<file path="src/rtl/tag_pkg.sv">
// Shared types and sizing helpers for the tag resolver slice.
package tag_pkg;

  localparam int unsigned WORDS_DEF = 100;

  typedef enum logic [1:0] {
    S_IDLE = 2'd0,
    S_ENUM = 2'd1,
    S_DONE = 2'd2
  } state_e;

  // Index width that stays at least one bit for a single-word array.
  function automatic int unsigned idx_width(input int unsigned words);
    return (words > 1) ? $clog2(words) : 1;
  endfunction

  function automatic int unsigned cnt_width(input int unsigned words);
    return $clog2(words + 1);
  endfunction

endpackage

</file>
<file path="src/rtl/tag_prio_enc.sv">
// Lowest-index priority encoder: word 0 wins; index is 0 when no bit is set.
module tag_prio_enc #(
  parameter int unsigned WORDS = 100,
  parameter int unsigned IDX_W = 7
) (
  input  logic [WORDS-1:0] vec,
  output logic             any,
  output logic [WORDS-1:0] onehot,
  output logic [IDX_W-1:0] index
);

  assign any    = |vec;
  // Two's-complement trick isolates the lowest set bit.
  assign onehot = vec & (~vec + WORDS'(1));

  always_comb begin
    index = '0;
    for (int i = int'(WORDS) - 1; i >= 0; i--) begin
      if (vec[i]) index = IDX_W'(i);
    end
  end

endmodule

</file>
<file path="src/rtl/tag_resolver.sv">
// Tag register plus multiple-response resolver and responder enumerator.
// Optional handshake counter output enabled by TAG_RESOLVER_COUNT_EN.
module tag_resolver
  import tag_pkg::*;
#(
  parameter int unsigned WORDS = WORDS_DEF,
  parameter int unsigned IDX_W = idx_width(WORDS)
) (
  input  logic             CLK,
  input  logic             RST_N,
  input  logic [WORDS-1:0] match_lines,
  input  logic             set,
  input  logic             load,
  input  logic             select_first,
  input  logic             enum_start,
  input  logic             resp_ready,
  output logic [WORDS-1:0] tag_wires,
`ifdef TAG_RESOLVER_COUNT_EN
  output logic [cnt_width(WORDS)-1:0] resp_count,
`endif
  output logic             some_tag,
  output logic             resp_valid,
  output logic [IDX_W-1:0] resp_index,
  output logic             enum_done,
  output logic             busy
);

  localparam int unsigned CNT_W = cnt_width(WORDS);

  state_e           state_q, state_d;
  logic [WORDS-1:0] tags_q, tags_d;
  logic             enc_any;
  logic [WORDS-1:0] enc_onehot;
  logic [IDX_W-1:0] enc_index;
  logic [WORDS-1:0] tags_cleared;
  logic             handshake;

`ifdef TAG_RESOLVER_COUNT_EN
  logic [CNT_W-1:0] count_q, count_d;
`endif

  tag_prio_enc #(
    .WORDS (WORDS),
    .IDX_W (IDX_W)
  ) u_prio_enc (
    .vec    (tags_q),
    .any    (enc_any),
    .onehot (enc_onehot),
    .index  (enc_index)
  );

  assign tags_cleared = tags_q & ~enc_onehot;
  assign handshake    = resp_valid & resp_ready;

  assign tag_wires  = tags_q;
  assign some_tag   = enc_any;
  assign resp_index = enc_index;
  assign resp_valid = (state_q == S_ENUM) & enc_any;
  assign enum_done  = (state_q == S_DONE);
  assign busy       = (state_q != S_IDLE);
`ifdef TAG_RESOLVER_COUNT_EN
  assign resp_count = count_q;
`endif

  always_ff @(posedge CLK) begin
    if (!RST_N) begin
      state_q <= S_IDLE;
      tags_q  <= '0;
`ifdef TAG_RESOLVER_COUNT_EN
      count_q <= '0;
`endif
    end else begin
      state_q <= state_d;
      tags_q  <= tags_d;
`ifdef TAG_RESOLVER_COUNT_EN
      count_q <= count_d;
`endif
    end
  end

  // Commands act only in IDLE; ENUM retires one responder per handshake.
  always_comb begin
    state_d = state_q;
    tags_d  = tags_q;
`ifdef TAG_RESOLVER_COUNT_EN
    count_d = count_q;
`endif
    case (state_q)
      S_IDLE: begin
        if (set) begin
          tags_d = '1;
        end else if (load) begin
          tags_d = tags_q & match_lines;
        end else if (select_first) begin
          tags_d = enc_onehot;
        end else if (enum_start) begin
          state_d = S_ENUM;
`ifdef TAG_RESOLVER_COUNT_EN
          count_d = '0;
`endif
        end
      end
      S_ENUM: begin
        if (!enc_any) begin
          state_d = S_DONE;
        end else if (handshake) begin
          tags_d = tags_cleared;
`ifdef TAG_RESOLVER_COUNT_EN
          if (count_q != CNT_W'(WORDS)) count_d = count_q + CNT_W'(1);
`endif
          if (tags_cleared == '0) state_d = S_DONE;
        end
      end
      S_DONE: state_d = S_IDLE;
      default: state_d = S_IDLE;
    endcase
  end

endmodule

</file>
<file path="config.mk">
export PLATFORM = ihp-sg13g2
export DESIGN_NAME = tag_resolver
export DESIGN_NICKNAME = d
export VERILOG_FILES = /design/src/rtl/tag_pkg.sv /design/src/rtl/tag_prio_enc.sv /design/src/rtl/tag_resolver.sv
export SDC_FILE = /design/constraint.sdc
export NUM_CORES = 1
export LEC_CHECK = 0
export BUFFER_PORTS_ARGS = -buffer_cell sg13g2_buf_2
export CORE_UTILIZATION = 45
export CTS_BUF_LIST = sg13g2_buf_16
export DETAILED_ROUTE_END_ITERATION = 8
export MAX_ROUTING_LAYER = Metal4
export PLACE_DENSITY = 0.72
export SETUP_SLACK_MARGIN = 0.02
export SLEW_MARGIN = 5
export SYNTH_ARGS = -nofsm -noshare
export SYNTH_HDL_FRONTEND = slang
export SYNTH_HIERARCHICAL = 1
export SYNTH_SLANG_ARGS = --single-unit
</file>
<file path="constraint.sdc">
create_clock -name CLK -period 3.01 [get_ports CLK]
set_input_delay 0.4515 -clock CLK [delete_from_list [all_inputs] [get_ports CLK]]
set_output_delay 0.4515 -clock CLK [all_outputs]
set_load 0.005 [all_outputs]
</file>
# After elaboration in Yosys (flattened, before gate mapping)
# Cells that the tools add are included.
[op_classes] addsub=1 n_eq_ne=11 muxes=114 bitwise_logic=7 reduce_logical=7
[op_table] operator="two-way mux 7 bit" count=100
[op_table] operator="two-way mux 100 bit" count=5
[op_table] operator="bitwise AND 100 bit" count=3
[op_table] operator="NOT 100 bit" count=2
[op_table] operator="case mux 100 bit (2 select lines)" count=1
[op_table] operator="adder 100 x 1 -> 100 bit, second input constant" count=1
[op_table] operator="zero test 100 bit" count=1
[op_table] operator="OR reduction 100 bit" count=1
[op_table] operator="two-way mux 2 bit" count=7
[op_table] operator="!= test 2 bit, second input constant" count=6
[op_table] operator="AND reduction 6 bit" count=1
[op_table] operator="!= test 4 bit, second input constant" count=1
[op_table] operator="case mux 2 bit (2 select lines)" count=1
[op_table] operator="AND reduction 4 bit" count=1
[op_table] operator="nonzero test 2 bit" count=2
[op_table] operator="!= test 3 x 2 -> 1 bit, second input constant" count=1
[op_table] operator="!= test 3 bit, second input constant" count=1
[op_table] operator="bitwise AND 1 bit" count=2
[op_table] operator="== test 2 x 1 -> 1 bit, second input constant" count=1
[op_table] operator="== test 2 bit, second input constant" count=1
[op_table] operator="zero test 2 bit" count=1
[word_totals] reg_bits=102 inputBits=107 output_inout_bits=111 elab_cells=142

# Longest topological paths before layout
# Gate-level depths: netlist of run 1.
[depth] word_depth=100 depth_mapped=14

# By module
# The synthesis of run 1 kept the hierarchy.
[modules_own_cells] module="tag_resolver" instances=1 cells_each=960 area_per_inst_um2=13491.4 seq_area_each_um2=4996.9
[modules_own_cells] module="tag_prio_enc" instances=1 cells_each=489 area_per_inst_um2=4463.3 seq_area_each_um2=0.0

# Worst setup path after synthesis of run 1
# OpenSTA, ideal clock, no wires.
[synth_path] path_kind="flip-flop to flip-flop" start="reg tags_q[44] (netlist: tag_wires[44])" end="reg state_q[1]" arrival_time_ns=2.125 required_ns=2.893 path_slack_ns=0.768 path_stages_with_launch=13 path_buffers=1 path_cell_list="dfrbpq_1 > buf_1 > nor4_1 > nand4_1 > nor4_1 > nand2_2 > nor3_1 > and4_1 > nor2b_1 > nor4_1 > nand4_1 > nor4_1 > a21o_1"
[synth_via] elab_chain_len=8 elab_cells_between_ends=14 classes_between="1 x add/sub; 2 x eq/ne; 2 x mux; 6 x bitwise; 3 x reduce/logical"
[synth_rtl] element="start, declared" line="tag_resolver.sv:31" rtl="logic [WORDS-1:0] tags_q, tags_d;"
[synth_rtl] element="start signal, assigned" line="tag_resolver.sv:74" rtl="tags_q <= tags_d;"
[synth_rtl] element="NOT 100 bit" line="tag_prio_enc.sv:14" rtl="assign onehot = vec & (~vec + WORDS'(1));"
[synth_rtl] element="adder 100 x 1 -> 100 bit" line="tag_prio_enc.sv:14"
[synth_rtl] element="bitwise AND 100 bit" line="tag_prio_enc.sv:14"
[synth_rtl] element="net enc_onehot[99]" line="tag_resolver.sv:33" rtl="logic [WORDS-1:0] enc_onehot;"
[synth_rtl] element="NOT 100 bit" line="tag_resolver.sv:52" rtl="assign tags_cleared = tags_q & ~enc_onehot;"
[synth_rtl] element="bitwise AND 100 bit" line="tag_resolver.sv:52"
[synth_rtl] element="zero test 100 bit" line="tag_resolver.sv:111" rtl="if (tags_cleared == '0) state_d = S_DONE;"
[synth_rtl] element="!= test 3 x 2 -> 1 bit (no source line)"
[synth_rtl] element="AND reduction 6 bit (no source line)"
[synth_rtl] element="end signal, assigned" line="tag_resolver.sv:73" rtl="state_q <= state_d;"
[synth_rtl] element="end, declared" line="tag_resolver.sv:30" rtl="state_e state_q, state_d;"
# The timed path passes the listed nets, and every way through them passes these cells.
# A chain may end at the register's enable or synchronous reset.

# Final worst setup path of run 1
[layout_path] start="reg tags_q[1] (netlist: tag_wires[1])" end="reg state_q[1]"
# Same word-level chain as after synthesis.

==> results.md, run 1 <==
* Number of hold-slack violations in the final timing report at 0
* Yosys warnings at 4
* Reg-to-reg slack, setup at 110 ps
* Total placed cells including tap cells at 1845
* Register area share after synthesis at 0.2783
* CTS max path bufs at 2
* Critical path launch point type: flip-flop
* Combined area of the multi-input logic cells at 0.01090 mm²
* Sum of overflow across all layers after global routing at 0
* Port bufs at 217
* Detailed router's first-iteration violation count at 1132
* Placer's final routability congestion estimate at 0.7379
* Setup total negative slack at 0 ps
* Fraction of layout instances using a drive strength above 1 at 0.1406
* Clock tree from TritonCTS: built
* Number of tap cells inserted at 0
* Worst setup EP type: flip-flop
* Main synth FF type: sg13g2_dfrbpq_1
* Cts bufs inserted at 17
* Final standard cell count with taps included and fillers excluded at 1878
* Global-route total usage across every layer at 0.1880
* H-tree levels at 4
* Post-detail-place hpwl at 48630 µm
* Detailed-route vias per instance at 6.700
* Detailed-routing wirelength on Metal2 at 25570 µm
* Worst Tran Pin Value at 424.6 ps
* Period utilization at 0.9643
* Number of unique standard cell types used by synthesis at 35
* Slew Limit Fails at 0
* Synthesized instance count at 1449
* Library cell with the largest summed area after synthesis: sg13g2_dfrbpq_1
* Number of antenna violations at the first check in global routing at 0
* Portion of synthesized cell area occupied by the leading cell type at 0.2783
* Crit Path Class: flip-flop to flip-flop
* Top post-synthesis cells by area: sg13g2_dfrbpq_1 28%, sg13g2_o21ai_1 16%, sg13g2_nor2b_1 9.3%
* Worst EP arrival at 3010 ps
* Reg area at 0.004997 mm²
* Unrepaired setup endpoints after global routing: true
* Max-fanout violation count at 1
* Area of the mapped netlist at 0.01796 mm²
* Hold/Removal Path Class: flip-flop to flip-flop
* Fillers at 2394
* Post-route DRC at 0
* Antenna Cells at 0
* Metal4 wire len at 4898 µm
* Rows at 52
* Clock latency of the later-clocked register in the worst-skew pair at 220 ps
* WL per Instance at 31.03 µm
* Die ar. at approximately 0.055 mm²
* P&R area growth vs syn at 18.72%
* Failing checks: max-fanout violations
* Global-route wire length before repair at 85800 µm
* Initial core utilization at 0.4586
* Fin nets at 1977
* Uppermost routed layer: Metal4
* Clk_skew at 5.109 ps
* Post-CTS clock slew at the launch and capture registers of the worst setup and hold paths at about 30 ps
* Commonest cells after routing, fill and taps aside: 307 x sg13g2_o21ai_1, 222 x sg13g2_buf_2, 193 x sg13g2_buf_1
* Worst slew margin at 0.8306
* Die Ht at 234.8 µm
* Leading cell type in the layout, fill and taps excluded: sg13g2_o21ai_1
* Horizontal die dimension at 234.8 µm
* Floorplan Core Area at slightly below 0.04 mm²
* Largest fanout on the critical path at 7
* Power density cells at 202.5 mW/mm²
* Maximum number of pins on one net before global-route repair at 17
* Detail Route Antenna Nets at 0
* Critical Path RT at between 3000 and 4000 ps
* Leakage power of the design at 1192 nW
* Maximum clock frequency at between 300 and 400 MHz
* Root cell of the clock tree: sg13g2_buf_16
* Count of state elements after synthesis at 102
* Router iterations before antenna repair at 5
* Via count at 12583
* Largest vdd supply drop at 6.432 mV
* Mean area per synthesized cell at 12.39 µm²
* Routed wl Metal3 at 27800 µm
* Reported max-cap violation count at 0
* Total length of routed wires at 58270 µm
* Run status: finished, violations left
* Final Setup Violations at 0
* Clock sink count at 102
* Vias in the first global route at 11963
* Number of I/O pins at 218
* Clock period minus worst slack at 2902 ps
through the flow:
step                      power [mW]  hold slack (ps)  worst slack [ps]  area (µm²)    util
after CTS                      4.287            349.1             96.39       21220  0.5419
after global placement         3.000            331.2             164.5       20390  0.5208
after detailed placement       3.012            339.4             135.1       20390  0.5208
final                          4.316            348.2             107.6       21320  0.5444
after floorplan                2.662            304.7             768.2       18690       -
after global routing           4.463            363.6             6.814       21320  0.5444
routing by layer:
layer   track usage  vias to the layer above
Metal2       0.3152                     5862
Metal5            -                        -
Metal3       0.2298                      725
Metal4     0.007672                        0
Metal1            -                     5996
critical path, stage by stage, from the launching register on:
cell and delay (ps):
sg13g2_dfrbpq_1 250, sg13g2_nor4_1 260, sg13g2_nand3_1 270, sg13g2_nor3_2 220, sg13g2_nand4_1 250, sg13g2_buf_1 160
sg13g2_nor4_2 150, sg13g2_nor2b_1 200, sg13g2_nor2b_1 160, sg13g2_nor4_1 310, sg13g2_nand4_1 220, sg13g2_nor4_1 190
sg13g2_a21o_1 140
sequential cells by signal, indices dropped and copies added, names as in the netlist:
name and count:
state_q 2, tag_wires 100
cell type report:
cell class,count,share of cell area
clock buffer,17,0.03617
inverter,76,0.01941
clock inverter,10,0.002553
sequential,102,0.2344
tie,102,0.03473
multi-input combinational,1155,0.5114
timing repair buffer,416,0.1613
logic make-up after synthesis:
kind of cell | after synthesis | share of synthesized area
flops | 102 | 0.2783
buf+inv | 191 | 0.1169
simple gates | 689 | 0.3650
compound gates | 466 | 0.2394
other cells | 1 | 0.0004042
Yosys cell counts, drive strengths merged (6+ instances only):
| cell | n |
|---|---|
| or2 | 28 |
| inv | 76 |
| nor2b | 186 |
| buf | 115 |
| nand3 | 106 |
| and4 | 6 |
| nor2 | 73 |
| or4 | 6 |
| a21oi | 136 |
| and3 | 17 |
| nor3 | 54 |
| a221oi | 7 |
| nand4 | 18 |
| nand2b | 23 |
| and2 | 27 |
| a22oi | 14 |
| nor4 | 100 |
| dfrbpq | 102 |
| nand2 | 39 |
| o21ai | 307 |
path summary, 6_finish.rpt:
kind                                   start                          to  depth (start not counted)
hold reg to reg   tag_wires[48]$_SDFFE_PN0P_  tag_wires[48]$_SDFFE_PN0P_                          2
setup / recovery   tag_wires[1]$_SDFFE_PN0P_     state_q[1]$_SDFFE_PN0P_                         12
hold / removal    tag_wires[48]$_SDFFE_PN0P_  tag_wires[48]$_SDFFE_PN0P_                          2
setup reg to reg   tag_wires[1]$_SDFFE_PN0P_     state_q[1]$_SDFFE_PN0P_                         12
power breakdown:
group	total, mW	internal [mW]	switching [mW]
combinational	0.958	0.368	0.589
sequential	2.08	1.97	0.113
clock	1.28	0.826	0.453
total	4.32	3.16	1.16
timing repair:
action,in CTS,in global routing
gates resized for setup,0,5
endpoints found under the setup margin,0,88
setup buffers,0,6
hold buffers,0,0
Note: power is estimated with default switching activity, not from simulation.
==> inputs of run 2 (changes only) <==
--- a/config.mk
+++ b/config.mk
@@ -6,11 +6,13 @@
 export NUM_CORES = 1
 export LEC_CHECK = 0
 export BUFFER_PORTS_ARGS = -buffer_cell sg13g2_buf_2
-export CORE_UTILIZATION = 45
+export CELL_PAD_IN_SITES_DETAIL_PLACEMENT = 1
+export CELL_PAD_IN_SITES_GLOBAL_PLACEMENT = 1
+export CORE_UTILIZATION = 44
 export CTS_BUF_LIST = sg13g2_buf_16
 export DETAILED_ROUTE_END_ITERATION = 8
 export MAX_ROUTING_LAYER = Metal4
-export PLACE_DENSITY = 0.72
+export PLACE_DENSITY = 0.89
 export SETUP_SLACK_MARGIN = 0.02
 export SLEW_MARGIN = 5
 export SYNTH_ARGS = -nofsm -noshare
==> results.md, run 2 (synthesis gave the netlist of run 1 again) <==
* Max-fanout violation count at 1 (unchanged)
* Critical path launch point type: flip-flop (unchanged)
* Number of antenna violations at the first check in global routing at 0 (unchanged)
* Crit Path Class: flip-flop to flip-flop (unchanged)
* Number of I/O pins at 218 (unchanged)
* Leading cell type in the layout, fill and taps excluded: sg13g2_o21ai_1 (unchanged)
* Total length of routed wires at 64190 µm (was 58270 µm)
* H-tree levels at 4 (unchanged)
* Fillers at 3181 (was 2394)
* Detail Route Antenna Nets at 0 (unchanged)
* Maximum number of pins on one net before global-route repair at 17 (unchanged)
* Detailed-route vias per instance at 6.866 (was 6.700)
* Final Setup Violations at 0 (unchanged)
* Critical Path RT at 3120 ps (about the same)
* Horizontal die dimension at 237.0 µm (was 234.8 µm)
* Number of tap cells inserted at 0 (unchanged)
* Period utilization at 0.9513 (was 0.9643)
* # hold bufs at CTS at 0 (unchanged)
* Worst Setup Slack post-DPL at -26.39 ps (was 135.1 ps)
* Detailed router's first-iteration violation count at 1303 (was 1132)
* Sum of overflow across all layers after global routing at 0 (unchanged)
* Combined area of the multi-input logic cells at 0.01101 mm² (was 0.01090 mm²)
* Leakage power of the design at 1056 nW (was 1192 nW)
* Largest vdd supply drop at 4.376 mV (was 6.432 mV)
* Router iterations before antenna repair at 5 (unchanged)
* Largest fanout on the critical path at 7 (unchanged)
* Total design power at 4.359 mW (was 4.316 mW)
* Worst Tran Pin Value at 450.9 ps (was 424.6 ps)
* Root cell of the clock tree: sg13g2_buf_16 (unchanged)
* Clock latency of the later-clocked register in the worst-skew pair at 240 ps (was 220 ps)
* Hold/Removal Path Class: flip-flop to flip-flop (unchanged)
* Fraction of layout instances using a drive strength above 1 at 0.1450 (was 0.1406)
* Maximum clock frequency at 349.2 MHz (was 344.5 MHz)
* Unrepaired setup endpoints after global routing: false (was true)
* Post-route DRC at 0 (unchanged)
* Failing checks: max-fanout violations (unchanged)
* Die Ht at 237.0 µm (was 234.8 µm)
* Worst setup EP type: flip-flop (unchanged)
* Utilization after layout at 0.5310 (was 0.5444)
* Number of hold-slack violations in the final timing report at 0 (unchanged)
* Placer's final routability congestion estimate at 0.7339 (was 0.7379)
* CTS max path bufs at 2 (unchanged)
* Vias in the first global route at 12633 (was 11963)
* Worst hold-check slack at 358.1 ps (was 348.2 ps)
* Fin nets at 1982 (was 1977)
* Floorplan Core Area at 0.04039 mm² (was 0.03915 mm²)
* P&R area growth vs syn at 19.45% (was 18.72%)
* Setup total negative slack at 0 ps (unchanged)
* Antenna Cells at 0 (unchanged)
* Post-detail-place hpwl at 52800 µm (was 48630 µm)
* Run status: finished, violations left (unchanged)
* Worst EP arrival at 2980 ps (was 3010 ps)
* Reported max-cap violation count at 0 (unchanged)
* Port bufs at 217 (unchanged)
* Power density cells at 203.2 mW/mm² (was 202.5 mW/mm²)
* Clock period minus worst slack at 2863 ps (was 2902 ps)
* Slew Limit Fails at 0 (unchanged)
* Clk_skew at 20.88 ps (was 5.109 ps)
* Worst setup margin at 146.6 ps (was 107.6 ps)
* Clock sink count at 102 (unchanged)
* WL per Instance at 34.09 µm (was 31.03 µm)
* Clock tree from TritonCTS: built (unchanged)
* Rows at 53 (was 52)
* Cts bufs inserted at 17 (unchanged)
* Die ar. at 0.05617 mm² (was 0.05511 mm²)
* Worst slew margin at 0.8202 (was 0.8306)
* Global-route wire length before repair at 94270 µm (was 85800 µm)
* Global-route total usage across every layer at 0.2027 (was 0.1880)
* Via count at 12929 (was 12583)
* Post-CTS clock slew at the launch and capture registers of the worst setup and hold paths at 30 ps (about the same)
* Initial core utilization at 0.4446 (was 0.4586)
* Reg area at 0.004997 mm² (unchanged)
* Commonest cells after routing, fill and taps aside: 307 x sg13g2_o21ai_1, 221 x sg13g2_buf_2, 199 x sg13g2_buf_1 (was 307 x sg13g2_o21ai_1, 222 x sg13g2_buf_2, 193 x sg13g2_buf_1)
* Number of flip-flops in the largest register at 100 (unchanged)
run 2: changes by cell type in the layout (fill, tap and decap cells not counted), sizes merged:
cell	before	now
buf	433	438
run 2: layer usage:
metal	GRT usage	wire (µm)
Metal5	-	0
Metal2	0.3600	29690
Metal3	0.2319	28620
Metal4	0.008753	5889
run 2: what timing repair did:
item,CTS,global route
setup buffers,2,3
gates resized for setup,1,14
pin swaps,1,2
gates cloned,0,0
endpoints found under the setup margin,1,44
run 2: final timing paths:
path	cells past startpoint	slack (ps)	from	to
hold reg to reg	2	360	tag_wires[72]$_SDFFE_PN0P_	tag_wires[72]$_SDFFE_PN0P_
setup reg to reg	11	150	tag_wires[31]$_SDFFE_PN0P_	state_q[1]$_SDFFE_PN0P_
setup / recovery	11	150	tag_wires[31]$_SDFFE_PN0P_	state_q[1]$_SDFFE_PN0P_
hold / removal	2	360	tag_wires[72]$_SDFFE_PN0P_	tag_wires[72]$_SDFFE_PN0P_
run 2: critical path: stages, from the launching register on:
cell and delay [ps]:
sg13g2_dfrbpq_1 260, sg13g2_nor4_1 330, sg13g2_nand2_2 230, sg13g2_nor3_1 200
sg13g2_buf_1 150, sg13g2_nand3_1 290, sg13g2_nor4_1 460, sg13g2_nor2b_1 130
sg13g2_nor4_1 190, sg13g2_nand4_1 190, sg13g2_nor4_1 170, sg13g2_a21o_1 140
run 2: layout make-up:
cell class	count	share of cell area
clock buffer	17	0.03595
clock inverter	10	0.002538
inverter	76	0.01929
multi-input combinational	1155	0.5132
sequential	102	0.2330
tie	102	0.03451
timing repair buffer	421	0.1615
run 2: power by group:
group / switching, mW / internal, mW / total, mW
Sequential: 0.116 / 1.96 / 2.08
Combinational: 0.619 / 0.371 / 0.990
Clock: 0.462 / 0.826 / 1.29
run 2: per-stage QoR:
step	instance area, µm²	instances
4_1_cts	21270	1880
5_1_grt	21450	1883
3_5_place_dp	20420	1851
6_report	21450	1883
3_3_place_gp	20420	1851
2_1_floorplan	18690	1550
==> inputs of run 3 (changes only) <==
--- a/config.mk
+++ b/config.mk
@@ -5,14 +5,14 @@
 export SDC_FILE = /design/constraint.sdc
 export NUM_CORES = 1
 export LEC_CHECK = 0
-export BUFFER_PORTS_ARGS = -buffer_cell sg13g2_buf_2
-export CELL_PAD_IN_SITES_DETAIL_PLACEMENT = 1
+export CELL_PAD_IN_SITES_DETAIL_PLACEMENT = 0
 export CELL_PAD_IN_SITES_GLOBAL_PLACEMENT = 1
-export CORE_UTILIZATION = 44
+export CORE_UTILIZATION = 45
 export CTS_BUF_LIST = sg13g2_buf_16
 export DETAILED_ROUTE_END_ITERATION = 8
+export DONT_BUFFER_PORTS = 1
 export MAX_ROUTING_LAYER = Metal4
-export PLACE_DENSITY = 0.89
+export PLACE_DENSITY = 0.82
 export SETUP_SLACK_MARGIN = 0.02
 export SLEW_MARGIN = 5
 export SYNTH_ARGS = -nofsm -noshare
==> results.md, run 3 (synthesis gave the netlist of run 1 again) <==
* Max-fanout violation count at 1 (unchanged)
* Total design power at 4.185 mW (was 4.359 mW)
* Post-CTS clock slew at the launch and capture registers of the worst setup and hold paths at 30 ps (about the same)
* Clock tree from TritonCTS: built (unchanged)
* Placer's final routability congestion estimate at 0.7323 (was 0.7339)
* Number of cells on the worst reg-to-reg path at 13 (was 11)
* Hold/Removal Path Class: flip-flop to flip-flop (unchanged)
* Run status: finished, violations left (unchanged)
* Clock sink count at 102 (unchanged)
* Via count at 11672 (was 12929)
* CTS max path bufs at 2 (unchanged)
* Floorplan Core Area at 0.03915 mm² (was 0.04039 mm²)
* Reported max-cap violation count at 0 (unchanged)
* Post-detail-place hpwl at 47770 µm (was 52800 µm)
* Crit Path Class: flip-flop to flip-flop (unchanged)
* Final standard cell count with taps included and fillers excluded at 1638 (was 1883)
* Worst slew margin at 0.8372 (was 0.8202)
* Total placed cells including tap cells at 1603 (was 1851)
* Cts bufs inserted at 17 (unchanged)
* Global-route total usage across every layer at 0.1921 (was 0.2027)
* Clock period minus worst slack at 2883 ps (was 2863 ps)
* Critical path launch point type: flip-flop (unchanged)
* Maximum number of pins on one net before global-route repair at 202 (was 17)
* H-tree levels at 4 (unchanged)
* Leading cell type in the layout, fill and taps excluded: sg13g2_o21ai_1 (unchanged)
* Number of flip-flops in the largest register at 100 (unchanged)
* Number of I/O pins at 218 (unchanged)
* Worst setup margin at 127.0 ps (was 146.6 ps)
* Fraction of layout instances using a drive strength above 1 at 0.03297 (was 0.1450)
* Slew Limit Fails at 0 (unchanged)
* Worst Tran Pin Value at 408.2 ps (was 450.9 ps)
* Final design instance area without fill at 0.01925 mm² (was 0.02145 mm²)
* WL per Instance at 36.15 µm (was 34.09 µm)
* Setup total negative slack at 0 ps (unchanged)
* Port bufs at 0 (was 217)
* P&R area growth vs syn at 7.205% (was 19.45%)
* Worst Setup Slack post-DPL at 3.812 ps (was -26.39 ps)
* Die Ht at 234.8 µm (was 237.0 µm)
* # hold bufs at CTS at 0 (unchanged)
* Rows at 52 (was 53)
* Fin nets at 1737 (was 1982)
* Worst EP arrival at 2980 ps (about the same)
* Root cell of the clock tree: sg13g2_buf_16 (unchanged)
* Area after DPL at 0.01826 mm² (was 0.02042 mm²)
* Final Setup Violations at 0 (unchanged)
* Unrepaired setup endpoints after global routing: false (unchanged)
* Sum of overflow across all layers after global routing at 0 (unchanged)
* Power density cells at 217.4 mW/mm² (was 203.2 mW/mm²)
* Largest fanout on the critical path at 8 (was 7)
* Period utilization at 0.9578 (was 0.9513)
* Hold-critical path depth at 2 (unchanged)
* Maximum clock frequency at 346.9 MHz (was 349.2 MHz)
* Clk_skew at 9.673 ps (was 20.88 ps)
* Vias in the first global route at 11117 (was 12633)
* Global-route wire length before repair at 85900 µm (was 94270 µm)
* Leakage power of the design at 1304 nW (was 1056 nW)
* Failing checks: max-fanout violations (unchanged)
* Detail Route Antenna Nets at 0 (unchanged)
* Fillers at 2452 (was 3181)
* Router iterations before antenna repair at 5 (unchanged)
* Utilization after layout at 0.4916 (was 0.5310)
* Commonest cells after routing, fill and taps aside: 307 x sg13g2_o21ai_1, 185 x sg13g2_nor2b_1, 167 x sg13g2_buf_1 (was 307 x sg13g2_o21ai_1, 221 x sg13g2_buf_2, 199 x sg13g2_buf_1)
* Detailed-route vias per instance at 7.126 (was 6.866)
* Number of tap cells inserted at 0 (unchanged)
* Total length of routed wires at 59220 µm (was 64190 µm)
* Worst setup EP type: flip-flop (unchanged)
* Die ar. at 0.05511 mm² (was 0.05617 mm²)
* Number of hold-slack violations in the final timing report at 0 (unchanged)
* Initial core utilization at 0.4586 (was 0.4446)
* Number of antenna violations at the first check in global routing at 0 (unchanged)
* Antenna Cells at 0 (unchanged)
* Worst hold-check slack at 368.7 ps (was 358.1 ps)
* Largest vdd supply drop at 4.407 mV (was 4.376 mV)
* Clock latency of the later-clocked register in the worst-skew pair at 230 ps (was 240 ps)
* Horizontal die dimension at 234.8 µm (was 237.0 µm)
* Post-route DRC at 0 (unchanged)
* Detailed router's first-iteration violation count at 1010 (was 1303)
* Critical Path RT at 3110 ps (was 3120 ps)
run 3: cell types whose count changed in the layout (fill, tap and decap cells not counted), sizes merged:
cell / delta
buf: -245
run 3: path summary, 6_finish.rpt:
path	start	end	slack [ps]
worst min-delay path	tag_wires[72]$_SDFFE_PN0P_	tag_wires[72]$_SDFFE_PN0P_	370
worst max register to register	tag_wires[20]$_SDFFE_PN0P_	state_q[1]$_SDFFE_PN0P_	130
worst max-delay path	tag_wires[20]$_SDFFE_PN0P_	state_q[1]$_SDFFE_PN0P_	130
worst min register to register	tag_wires[72]$_SDFFE_PN0P_	tag_wires[72]$_SDFFE_PN0P_	370
run 3: worst max-delay path, stage by stage (launching register included):
cell	delay, ps
sg13g2_dfrbpq_1	250
sg13g2_nor4_2	280
sg13g2_nand4_1	200
sg13g2_buf_2	140
sg13g2_buf_1	80
sg13g2_nor4_2	150
sg13g2_buf_1	210
sg13g2_nand2_1	130
sg13g2_nor3_1	230
sg13g2_nor2b_1	150
sg13g2_nor4_1	350
sg13g2_nand4_1	230
sg13g2_nor4_1	210
sg13g2_a21o_1	150
run 3: layout make-up:
type / instances / area, µm² / area share
clock buffer: 17 / 771.1 / 0.04006
clock inverter: 10 / 54.43 / 0.002828
inverter: 76 / 413.7 / 0.02149
multi-input combinational: 1155 / 10950 / 0.5689
sequential: 102 / 4997 / 0.2596
tie: 102 / 740.3 / 0.03846
timing repair buffer: 176 / 1323 / 0.06872
run 3: layer usage:
| layer | up-vias | part of all wire | GRT usage | wire length (µm) |
|---|---|---|---|---|
| Metal1 | 5522 | - | - | - |
| Metal2 | 5534 | 0.45 | 0.3183 | 26380 |
| Metal3 | 616 | 0.48 | 0.2387 | 28530 |
| Metal4 | 0 | 0.073 | 0.006881 | 4309 |
| Metal5 | - | 0 | - | 0 |
run 3: repair_timing:
action | CTS | global route
resized for setup | 1 | 8
endpoints found under the setup margin | 2 | 2
setup buffers | 2 | 6
pin swaps | 1 | 3
run 3: power by group:
part           internal, mW  switching (mW)
sequential             1.96           0.116
combinational         0.276           0.533
clock                 0.826           0.467
total                  3.07            1.12
